==> src/rtl/pc_select_unit.sv <==
// Next-PC selection: reset, trap, jump, branch, buffered redirect, stall hold, or PC+4.
// Optional macro PC_MISALIGN_CHECK_EN traps on targets whose bits [1:0] are non-zero.
module pc_select_unit #(
  parameter int              XLEN         = 32,
  parameter logic [XLEN-1:0] RESET_VECTOR = 32'h0000_0000,
  parameter logic [XLEN-1:0] TRAP_VECTOR  = 32'h0000_0100
) (
  input  logic            clk_i,
  input  logic            rst_i,
  input  logic            stall_i,
  input  logic            branch_taken_i,
  input  logic [XLEN-1:0] branch_target_i,
  input  logic            jump_i,
  input  logic [XLEN-1:0] jump_target_i,
  input  logic            trap_i,
  output logic [XLEN-1:0] pc_o,
  output logic [XLEN-1:0] pc_plus4_o,
  output logic            redirect_pending_o,
  output logic            misalign_o
);

  localparam logic [0:0] IDLE = 1'b0;
  localparam logic [0:0] HOLD = 1'b1;

  logic [0:0]      state;
  logic [0:0]      state_nxt;
  logic [XLEN-1:0] pc;
  logic [XLEN-1:0] pc_nxt;
  logic [XLEN-1:0] pend;
  logic [XLEN-1:0] pend_nxt;
  logic            mis;
  logic            mis_nxt;
  logic            redirect;
  logic            tgt_bad;
  logic [XLEN-1:0] tgt_raw;
  logic [XLEN-1:0] tgt;

  // Jump outranks branch when both resolve in the same cycle.
  always_comb begin
    redirect = jump_i | branch_taken_i;
    tgt_raw  = jump_i ? jump_target_i : branch_target_i;
`ifdef PC_MISALIGN_CHECK_EN
    tgt      = tgt_raw;
    tgt_bad  = redirect & (tgt_raw[1:0] != 2'b00);
`else
    tgt      = tgt_raw & ~{{(XLEN-2){1'b0}}, 2'b11};
    tgt_bad  = 1'b0;
`endif
  end

  // Next-state selection in fixed priority order below reset.
  always_comb begin
    pc_nxt    = pc;
    state_nxt = state;
    pend_nxt  = pend;
    mis_nxt   = 1'b0;
    if (trap_i) begin
      pc_nxt    = TRAP_VECTOR;
      state_nxt = IDLE;
      pend_nxt  = '0;
    end else if (redirect) begin
      if (tgt_bad) begin
        // A bad target traps at once, even when it would have been buffered.
        pc_nxt    = TRAP_VECTOR;
        state_nxt = IDLE;
        pend_nxt  = '0;
        mis_nxt   = 1'b1;
      end else if (stall_i) begin
        pend_nxt  = tgt;
        state_nxt = HOLD;
      end else begin
        pc_nxt    = tgt;
        state_nxt = IDLE;
        pend_nxt  = '0;
      end
    end else if (state == HOLD) begin
      if (!stall_i) begin
        pc_nxt    = pend;
        state_nxt = IDLE;
        pend_nxt  = '0;
      end else begin
        pc_nxt    = pc;
      end
    end else if (!stall_i) begin
      pc_nxt = pc + XLEN'(4);
    end else begin
      pc_nxt = pc;
    end
  end

  // State registers with synchronous reset.
  always_ff @(posedge clk_i) begin
    if (rst_i) begin
      pc    <= RESET_VECTOR;
      state <= IDLE;
      pend  <= '0;
      mis   <= 1'b0;
    end else begin
      pc    <= pc_nxt;
      state <= state_nxt;
      pend  <= pend_nxt;
      mis   <= mis_nxt;
    end
  end

  assign pc_o               = pc;
  assign pc_plus4_o         = pc + XLEN'(4);
  assign redirect_pending_o = (state == HOLD);
  assign misalign_o         = mis;

endmodule
==> config.mk <==
export PLATFORM = ihp-sg13g2
export DESIGN_NAME = pc_select_unit
export DESIGN_NICKNAME = d
export VERILOG_FILES = /design/src/rtl/pc_select_unit.sv
export SDC_FILE = /design/constraint.sdc
export NUM_CORES = 1
export LEC_CHECK = 0
export ABC_AREA = 1
export BUFFER_PORTS_ARGS = -buffer_cell sg13g2_buf_2
export CAP_MARGIN = 10
export CORE_MARGIN = 22
export CORE_UTILIZATION = 52
export CTS_CLUSTER_DIAMETER = 30
export DETAILED_ROUTE_END_ITERATION = 10
export PLACE_DENSITY = 0.86
export SLEW_MARGIN = 0
export SYNTH_ARGS = -nofsm -noshare
export SYNTH_HDL_FRONTEND = slang
export SYNTH_SLANG_ARGS = --single-unit
==> constraint.sdc <==
create_clock -name clk_i -period 3.5 [get_ports clk_i]
set_input_delay 0.7 -clock clk_i [delete_from_list [all_inputs] [get_ports clk_i]]
set_output_delay 0.7 -clock clk_i [all_outputs]
set_load 0.02 [all_outputs]
-- Word level (Yosys, flattened, before mapping)
Cells that the tools add are included.
- register bits after elaboration: 65
- input bits: 70
- output and inout bits: 66
- add/subtract/negate cells: 1
- equal/unequal tests: 2
- multiplexer cells: 14
- bitwise operators: 1
- reductions and logical operators: 3
- operators by type and width (cell ; number):
    two-way mux 32 bit ; 10
    adder 32 x 3 -> 32 bit, second input constant ; 1
    two-way mux 9 bit ; 1
    inequality test 2 x 1 -> 1 bit, second input constant ; 2
    two-way mux 1 bit ; 3
    AND reduction 2 bit ; 1
    nonzero test 2 bit ; 1
    OR reduction 2 bit ; 1
    bitwise OR 1 bit ; 1

-- Depth between registers and ports, before layout
Gate-level depths: netlist of run 1.
- depth after elaboration: 5
- depth in mapped cells: 15
- depth with buffers taken out: 15

-- Least setup slack after synthesis of run 1
Ideal clock, no wire load.
- path type: register -> output
- start point: register pc[2] (netlist: pc_o[2])
- end point: output pc_plus4_o[30]
- arrival time: 2.446 ns
- required time: 2.800 ns
- path slack: 0.354 ns
- stages on the path, launching flop included: 14
- path buffers: 0
- cell sequence: dfrbpq_1 nand3_1 nor3_2 nand4_1 nor3_2 nand4_1 nor3_2 nand4_1 nor3_2 nand4_1 nor3_2 nand2_2 or2_1 nand2_1
- longest elaborated chain between the ends: 1
- ends and longest elaborated chain (element ; line ; RTL):
    from (decl) ; 27 ; logic [XLEN-1:0] pc;
    from (signal assigned) ; 99 ; pc <= pc_nxt;
    adder 32 x 3 -> 32 bit ; 107 ; assign pc_plus4_o = pc + XLEN'(4);
    to (decl) ; 17 ; output logic [XLEN-1:0] pc_plus4_o,
Every way passes these cells.

-- Final worst setup path of run 1
- start point: register pc[2] (netlist: pc_o[2])
- end point: output pc_plus4_o[31]
Same word-level chain as after synthesis.

==> results_dict.tcl, run 1 <==
set metrics [dict create \
    initial_utilization_pct 53.7 \
    master_cell_of_the_clock_root_buffer "buf_4" \
    synth_common_cells "o21ai_1, dfrbpq_1, inv_1" \
    port-buffer-count 130 \
    endpoint_kind "output pin" \
    worst_path_largest_cell_delay_ns 0.21 \
    drv.max_cap_violation_count 0 \
    globalRouteOverflowTotal 0 \
    ys.warnings.count 1 \
    power_per_cell_area_mw_per_mm2 194 \
    critPathKind "register to output pin" \
    boundaryPins 136 \
    flow.area_growth_from_synthesis_pct 34.3 \
    drt_pre_antenna_iters 4 \
    maximum_clock_frequency_mhz 307 \
    mappedNetlistArea_sq_mm 0.00664 \
    clock_tree.htree_level_count 4 \
    sequential_share_of_the_synthesized_area_pct 46.5 \
    worst_hold_slack_ns 0.292 \
    cp.arrival_ns 2.56 \
    core_area_sq_mm 0.0124 \
    cts_max_path_buffers 2 \
    critical_path_required_ns 2.80 \
    number_of_global_route_vias_before_repair 3805 \
    post-synth-top-area-cell "dfrbpq_1" \
    worst_setup_path_start_kind "register" \
    die_w_um 157 \
    timing.max_slew.rel_slack_pct 83.0 \
    routed_wl_um 17100 \
    p_total_mw 1.73 \
    net_count_final 773 \
    ys_top_cells_by_area "dfrbpq_1, o21ai_1, a21oi_1" \
    failed_checks "max-fanout violations" \
    die_height_um 157 \
    status "finished with violations" \
    path_cells "nand3_1 > nor3_2 > nand4_1 > buf_2 > nor3_2 > nand4_1 > buf_2 > nor3_2 > nand4_1 > nor3_2 > nand4_1 > buf_2 > nor3_2 > buf_2 > nand4_1 > nand2_1 > buf_2" \
    cpMaxStageDelayCell "dfrbpq_2" \
    cts.sinks 63 \
    max_slew.worst_pin.slew_ns 0.427 \
    worstSkewPairLatency_ns 0.33 \
    ratio_of_cells_with_drive_above_1_in_the_final_layout_pct 23.6 \
    first_pass_grt_wire_length_um 25500 \
    fanout_violations 1 \
    grt_start_max_net_pins 17 \
    grt_antenna_before_repair 0 \
    setup-violations-final 0 \
    well_taps 0 \
    multiInputGateArea_sq_mm 0.00296 \
    tritoncts "done" \
    timing.clock.skew_ns 0.00351 \
    layout.area.seq_sq_mm 0.00309 \
    cpLargestDelayFamily "simple AND/OR/NAND/NOR gates" \
    fillers 618 \
    unrepaired_setup_endpoints_after_global_routing "true" \
    synth_cells 461 \
    drc 0 \
    cts_inserted_buffers 17 \
    synth.most_common_cell "o21ai_1" \
    vdd.ir_drop.worst_v 0.00480 \
    syn-mean-instance-area_sq_um 14.4 \
    detailed_place_hpwl_um 13900 \
    vias 3850 \
    antenna_cells_inserted 0 \
    timing.critical_path.buf_inv 5 \
    dr.first_iter.drc_count 227 \
    post_cts_hold_buffer_count 0 \
    holdCritPathClass "register to register" \
    yosysTopAreaCellShare_pct 46.5 \
    routed_wire_length_per_instance_um 24.4 \
    static_leak_nw 263 \
    path_max_fanout 5 \
    viasPerCell 5.48 \
    detail-route-antenna-nets 0 \
    synth.lib_cells_used.distinct 28 \
    gp_routability_congestion 0.561 \
    synth-seq-cells 63 \
    slew_viol_final 0 \
    grt.total_usage_pct 9.42 \
    clk_pin_slew_ns 0.03 \
    floorplan.die_area_sq_mm 0.0247 \
    period_share_pct 93.1 \
    finalHoldViolCount 0 \
    core.rowCount 29 \
    synth_top_flop_cell "dfrbpq_1" \
    finalCriticalPeriod_ns 3.26 \
]
layer usage:
metal | routed length [um] | vias to the layer above | part of all wire [%] | global-route usage (%)
Metal1 | - | 2036 | - | -
Metal2 | 9470 | 1713 | 55 | 25.5
Metal3 | 7020 | 101 | 41 | 13.6
Metal4 | 638 | 0 | 3.7 | 0.152
Metal5 | 0 | - | 0 | 0
state kept, by name, indices dropped and copies added (netlist names):
signal / cells
pc_o: 32
pend: 30
redirect_pending_o: 1
worst paths after layout:
kind	slack [ns]	endpoint	depth (start not counted)	from
setup / recovery	0.24	pc_plus4_o[31]	17	pc_o[2]
hold / removal	0.29	pc_o[1]	2	pc_o[1]
setup reg to reg	1.09	pc_o[25]	17	pc_o[2]
hold reg to reg	0.29	pc_o[1]	2	pc_o[1]
cell type report:
type                       instances  share of cell area, %
inverter                          63                   3.87
clock inverter                     1                 0.0611
sequential                        63                   34.7
multi-input combinational        299                   33.2
timing repair buffer             195                   18.6
clock buffer                      17                   4.40
tie                               64                   5.21
logic make-up after synthesis:
| group | Yosys count | synth area share [%] |
|---|---|---|
| buf+inv | 97 | 8.91 |
| simple gates | 117 | 15.4 |
| compound gates | 165 | 25.3 |
| flops | 63 | 46.5 |
| other cells | 2 | 0.219 |
| xor+xnor | 17 | 3.72 |
placed cells by master, fill, tap and decap left out, drive strengths merged, types with 12 or more instances in the layout:
cell / count
a21oi: 42
a221oi: 21
a22oi: 29
and2: 27
buf: 212
dfrbpq: 63
inv: 64
nand2: 44
nor2: 12
o21ai: 72
tiehi: 63
xnor2: 16
worst register-to-register path: cells and delay by family, from the launching register on:
kind	cells	stage delay, ns
simple gates	10	1.26
xor+xnor	1	0.14
flops	1	0.21
buf+inv	4	0.44
compound gates	2	0.21
repair_timing:
| action | 4_1_cts | 5_1_grt |
|---|---|---|
| resized for setup | 0 | 5 |
| setup endpoints to repair | 7 | 8 |
| setup buffers | 9 | 15 |
| pin swaps | 9 | 10 |
| cloned | 0 | 0 |
power breakdown:
group	total [mW]	internal (mW)	switching [mW]
sequential	1.01	1.00	0.0115
combinational	0.177	0.0685	0.109
clock	0.542	0.344	0.198
per-stage QoR:
stage | TNS (ns) | cells | instance area, sq um | setup slack, ns | utilization [%]
2_1_floorplan | 0 | 523 | 7090 | 0.354 | -
3_3_place_gp | 0 | 660 | 8320 | 0.110 | 67.3
3_5_place_dp | -0.196 | 660 | 8320 | -0.0766 | 67.3
4_1_cts | 0 | 687 | 8790 | 0.00900 | 71.1
5_1_grt | -0.0126 | 702 | 8920 | -0.0126 | 72.1
6_report | 0 | 702 | 8920 | 0.242 | 72.1
(Power assumes the default switching activity.)
==> run 2: changes to the inputs <==
- clock period: 3.5 -> 3.1 ns (I/O delays scaled with it)
==> results_dict.tcl, run 2 (synthesis gave the netlist of run 1 again) <==
set metrics [dict create \
    cts.sinks 63 \
    fillers 575 \
    path_cells "inv_1 > nor3_2 > nand4_1 > buf_2 > nor3_2 > buf_2 > nand4_1 > buf_2 > nor3_2 > nand4_1 > nor3_2 > nand4_1 > buf_2 > nor3_2 > buf_8 > nand2_2 > or2_1 > nand2_1 > buf_2" \
    gp_routability_congestion 0.559 \
    tritoncts "done" \
    well_taps 0 \
    layout_commonest_cell "buf_2" \
    floorplan.die_area_sq_mm 0.0247 \
    critical_path_required_ns 2.48 \
    post_cts_hold_buffer_count 0 \
    port-buffer-count 130 \
    finalCriticalPeriod_ns 3.13 \
    layout.area.seq_sq_mm 0.00309 \
    setup-violations-final 5 \
    status "finished with violations" \
    flow.area_growth_from_synthesis_pct 37.0 \
    grt_start_max_net_pins 17 \
    routed_wire_length_per_instance_um 25.1 \
    grt_util_metal3_pct 14.0 \
    drt_pre_antenna_iters 4 \
    boundaryPins 136 \
    die_height_um 157 \
    globalRouteOverflowTotal 0 \
    viasPerCell 5.81 \
    drv.max_cap_violation_count 0 \
    grt.total_usage_pct 9.83 \
    vias 4181 \
    cts_inserted_buffers 17 \
    path_max_fanout 4 \
    largest_reg_flops 32 \
    multiInputGateArea_sq_mm 0.00297 \
    grt_use_metal4_pct 0.0761 \
    master_cell_of_the_clock_root_buffer "buf_4" \
    core_area_sq_mm 0.0124 \
    ratio_of_cells_with_drive_above_1_in_the_final_layout_pct 23.5 \
    drc 0 \
    worst_path_largest_cell_delay_ns 0.20 \
    worstSkewPairLatency_ns 0.34 \
    layout.cells.most_common_list "buf_2, buf_1, o21ai_1" \
    period_share_pct 101 \
    net_count_final 791 \
    timing.clock.skew_ns 0.00760 \
    die_w_um 157 \
    failed_checks "max-fanout violations, negative setup slack" \
    routed_wl_um 18100 \
    busiest_layer_in_global_routing "Metal2" \
    cp.arrival_ns 2.51 \
    holdCritPathClass "register to register" \
    place_area_sq_mm 0.00834 \
    detail-route-antenna-nets 0 \
    worst_setup_path_start_kind "register" \
    cpMaxStageDelayCell "dfrbpq_1" \
    initial_utilization_pct 53.7 \
    grt_antenna_before_repair 0 \
    critPathKind "register to output pin" \
    clock_tree.htree_level_count 4 \
    regToRegSetupSlack_ns 0.24 \
    first_pass_grt_wire_length_um 26800 \
    pre_cts_ws_ns -0.152 \
    clk_pin_slew_ns 0.03 \
    cts_max_path_buffers 2 \
    core.rowCount 29 \
    detailed_place_hpwl_um 14000 \
    final_std_cell_area_no_fill_sq_mm 0.00910 \
    power_per_cell_area_mw_per_mm2 216 \
    number_of_global_route_vias_before_repair 4008 \
    vdd.ir_drop.worst_v 0.00269 \
    max_slew.worst_pin.slew_ns 0.371 \
    final.setup.worst_slack_ns -0.0341 \
    grt_util_metal2_pct 26.9 \
    unrepaired_setup_endpoints_after_global_routing "true" \
    endpoint_kind "output pin" \
    slew_viol_final 0 \
    finalHoldViolCount 0 \
    timing.max_slew.rel_slack_pct 85.2 \
    fanout_violations 1 \
    antenna_cells_inserted 0 \
    static_leak_nw 261 \
    maximum_clock_frequency_mhz 319 \
    dr.first_iter.drc_count 345 \
]
[run 2: path summary, 6_finish.rpt]
check	to	depth (start not counted)	start
max	pc_plus4_o[30]	19	pc_o[5]
max reg2reg	pc_o[14]	31	pc_o[5]
min	pc_o[0]	2	pc_o[0]
min reg2reg	pc_o[0]	2	pc_o[0]
[run 2: where the power goes]
part	total, mW	switching (mW)	internal, mW
clock network	0.616	0.227	0.389
logic	0.206	0.126	0.0795
registers	1.14	0.0130	1.13
[run 2: area by class of cell]
type                       instances  share of cell area, %
multi-input combinational        299                   32.6
timing repair buffer             213                   20.2
inverter                          63                   3.79
clock inverter                     1                 0.0598
clock buffer                      17                   4.31
tie                               64                   5.10
sequential                        63                   34.0
[run 2: worst max-delay path, delay by kind of cell (launching register included)]
kind                   cells  cell delay, ns
AND/OR/NAND/NOR           12            1.21
buffers and inverters      7            0.75
flip-flops                 1            0.20
[run 2: through the flow]
step	util (%)	setup TNS (ns)	hold slack, ns	instances	total power, mW
floorplan	-	0	0.268	523	1.27
global placement	67.4	-0.0159	0.275	662	1.34
detailed placement	67.4	-0.493	0.282	662	1.35
CTS	72.5	-0.0436	0.293	708	1.97
global route	73.6	-1.59	0.302	720	2.03
finish	73.6	-0.0785	0.288	720	1.97
[run 2: routing by layer]
metal | wire length [um] | part of all wire, % | up-vias
Metal2 | 9820 | 54 | 1898
Metal1 | - | - | 2079
Metal3 | 7270 | 40 | 202
Metal5 | 7 | 0.039 | -
Metal4 | 1000 | 5.5 | 2
[run 2: timing repair]
| action | in CTS | in global routing |
|---|---|---|
| setup buffers | 28 | 18 |
| hold endpoints to repair | 0 | 0 |
| setup endpoints to repair | 8 | 13 |
| resized for setup | 2 | 5 |
| pin swaps | 10 | 12 |
| gates cloned | 0 | 0 |
==> run 3: changes to the inputs <==
- CORE_UTILIZATION: 52 -> 56
- PLACE_DENSITY: 0.86 -> 0.92
- clock period: 3.1 -> 3.95 ns (I/O delays scaled with it)
==> results_dict.tcl, run 3 (synthesis gave the netlist of run 1 again) <==
set metrics [dict create \
    number_of_global_route_vias_before_repair 3844 \
    pwr-share-comb_pct 10.3 \
    detail_route.wirelength.metal2_um 9480 \
    first_pass_grt_wire_length_um 26300 \
    power_switching_mw 0.282 \
    maximum_clock_frequency_mhz 266 \
    drt_pre_antenna_iters 4 \
    well_taps 0 \
    port-buffer-count 130 \
    viasPerCell 5.78 \
    cpMaxStageDelayCell "nand4_1" \
    layout_commonest_cell "buf_2" \
    tritoncts "done" \
    static_leak_nw 219 \
    drc 0 \
    worst_setup_path_start_kind "register" \
    clock_tree.htree_level_count 4 \
    worstSkewPairLatency_ns 0.33 \
    initial_utilization_pct 57.8 \
    finalHoldViolCount 0 \
    cts.sinks 63 \
    finalCriticalPeriod_ns 3.75 \
    dr.first_iter.drc_count 280 \
    antenna_cells_inserted 0 \
    boundaryPins 136 \
    slew_viol_final 0 \
    gp_routability_congestion 0.550 \
    grt_antenna_before_repair 0 \
    master_cell_of_the_clock_root_buffer "buf_4" \
    largest_reg_flops 32 \
    failed_checks "max-fanout violations" \
    setup-violations-final 0 \
    critPathKind "register to output pin" \
    endpoint_kind "output pin" \
    place_area_sq_mm 0.00832 \
    power_per_cell_area_mw_per_mm2 174 \
    clock_power_share_pct 31.2 \
    swShare_pct 18.4 \
    flow.area_growth_from_synthesis_pct 33.1 \
    globalRouteOverflowTotal 0 \
    p_total_mw 1.54 \
    unrepaired_setup_endpoints_after_global_routing "true" \
    detail-route-antenna-nets 0 \
    core_area_sq_mm 0.0115 \
    vias 4001 \
    detailed_place_hpwl_um 14100 \
    die_w_um 153 \
    fanout_violations 1 \
    cts_max_path_buffers 2 \
    timing.clock.skew_ns 0.00427 \
    clk_pin_slew_ns 0.03 \
    final_std_cell_area_no_fill_sq_mm 0.00884 \
    vdd.ir_drop.worst_v 0.00359 \
    drv.max_cap_violation_count 0 \
    floorplan.die_area_sq_mm 0.0234 \
    grt.total_usage_pct 9.96 \
    period_share_pct 95.1 \
    critical_path_required_ns 3.16 \
    net_count_final 763 \
    cts_inserted_buffers 17 \
    path_max_fanout 6 \
    ratio_of_cells_with_drive_above_1_in_the_final_layout_pct 23.4 \
    cpLargestDelayFamily "simple AND/OR/NAND/NOR gates" \
    layout.cells.most_common_list "buf_2, o21ai_1, inv_1, dfrbpq_1, tiehi" \
    worst_path_largest_cell_delay_ns 0.26 \
    crit_path_frequent_cell "nor3_2" \
    routed_wire_length_per_instance_um 25.2 \
    sequential_group_share_of_total_power_pct 58.5 \
    internal-power_mw 1.25 \
    path_cells "nand3_1 > nor3_2 > nand4_1 > nor3_2 > nand4_1 > buf_2 > nor3_2 > nand4_1 > buf_2 > nor3_2 > nand4_1 > nor3_2 > buf_2 > xnor2_1 > buf_2" \
    wl_metal4_um 1000 \
    setup-tns-final_ns 0 \
    status "finished with violations" \
    routed_wl_um 17500 \
    max_slew.worst_pin.slew_ns 0.312 \
    core.rowCount 28 \
    post_cts_hold_buffer_count 0 \
    timing.critical_path.buf_inv 4 \
    worst_hold_slack_ns 0.291 \
    metal3_length_um 6970 \
    cp.arrival_ns 2.96 \
    grt_start_max_net_pins 17 \
    die_height_um 153 \
    holdCritPathClass "register to register" \
    timing.max_slew.rel_slack_pct 87.5 \
]
run 3: changes by cell type in the layout (fill, tap and decap cells not counted):
cell      change
nand2_2       -1
nand2_1       +1
buf_8         -3
nor2b_2       -1
dfrbpq_2      -2
buf_1        -25
nor2b_1       +1
dfrbpq_1      +2
run 3: final timing paths:
kind / start / cells past startpoint / slack, ns / endpoint
min reg2reg: pend[18] / 2 / 0.29 / pend[18]
min: pend[18] / 2 / 0.29 / pend[18]
max reg2reg: pc_o[2] / 16 / 1.18 / pc_o[28]
max: pc_o[2] / 15 / 0.20 / pc_plus4_o[28]
run 3: cell type report:
cell class	count	area, sq um
inverters	63	345
clock inverters	1	5.44
clock buffers	17	392
repair buffers	185	1580
multi-input cells	299	2960
tie cells	64	464
fillers	512	2650
flip-flops and latches	63	3090
run 3: layer usage:
layer | vias to the layer above | track usage, % | share of wire [%]
Metal2 | 1813 | 26.9 | 54
Metal3 | 163 | 13.9 | 40
Metal1 | 2025 | - | -
Metal4 | 0 | 0.724 | 5.8
Metal5 | - | 0 | 0
run 3: worst min-delay path, delay by kind of cell, from the launching register on:
family | cells | cell delay [ns]
AO/OA/AOI/OAI | 1 | 0.04
flip-flops | 1 | 0.18
AND/OR/NAND/NOR | 1 | 0.04
run 3: what timing repair did:
action,CTS,global route
setup buffers,1,13
resized for setup,0,1
pin swaps,1,9
endpoints found under the setup margin,3,6
run 3: power by group through the flow:
stage,Clock (mW),Sequential (mW),Combinational (mW)
after floorplan,0,0.911,0.0816
after global placement,0,0.905,0.149
after detailed placement,0,0.906,0.154
after CTS,0.487,0.898,0.155
after global routing,0.509,0.899,0.172
final,0.479,0.898,0.158
run 3: through the flow:
stage                     setup WS (ns)  std cells  utilization, %
after floorplan                   0.714        523               -
after global placement            0.472        660            72.5
after detailed placement          0.318        660            72.5
after CTS                        0.0804        679            76.0
after global routing            -0.0647        692            77.0
final                             0.195        692            77.0
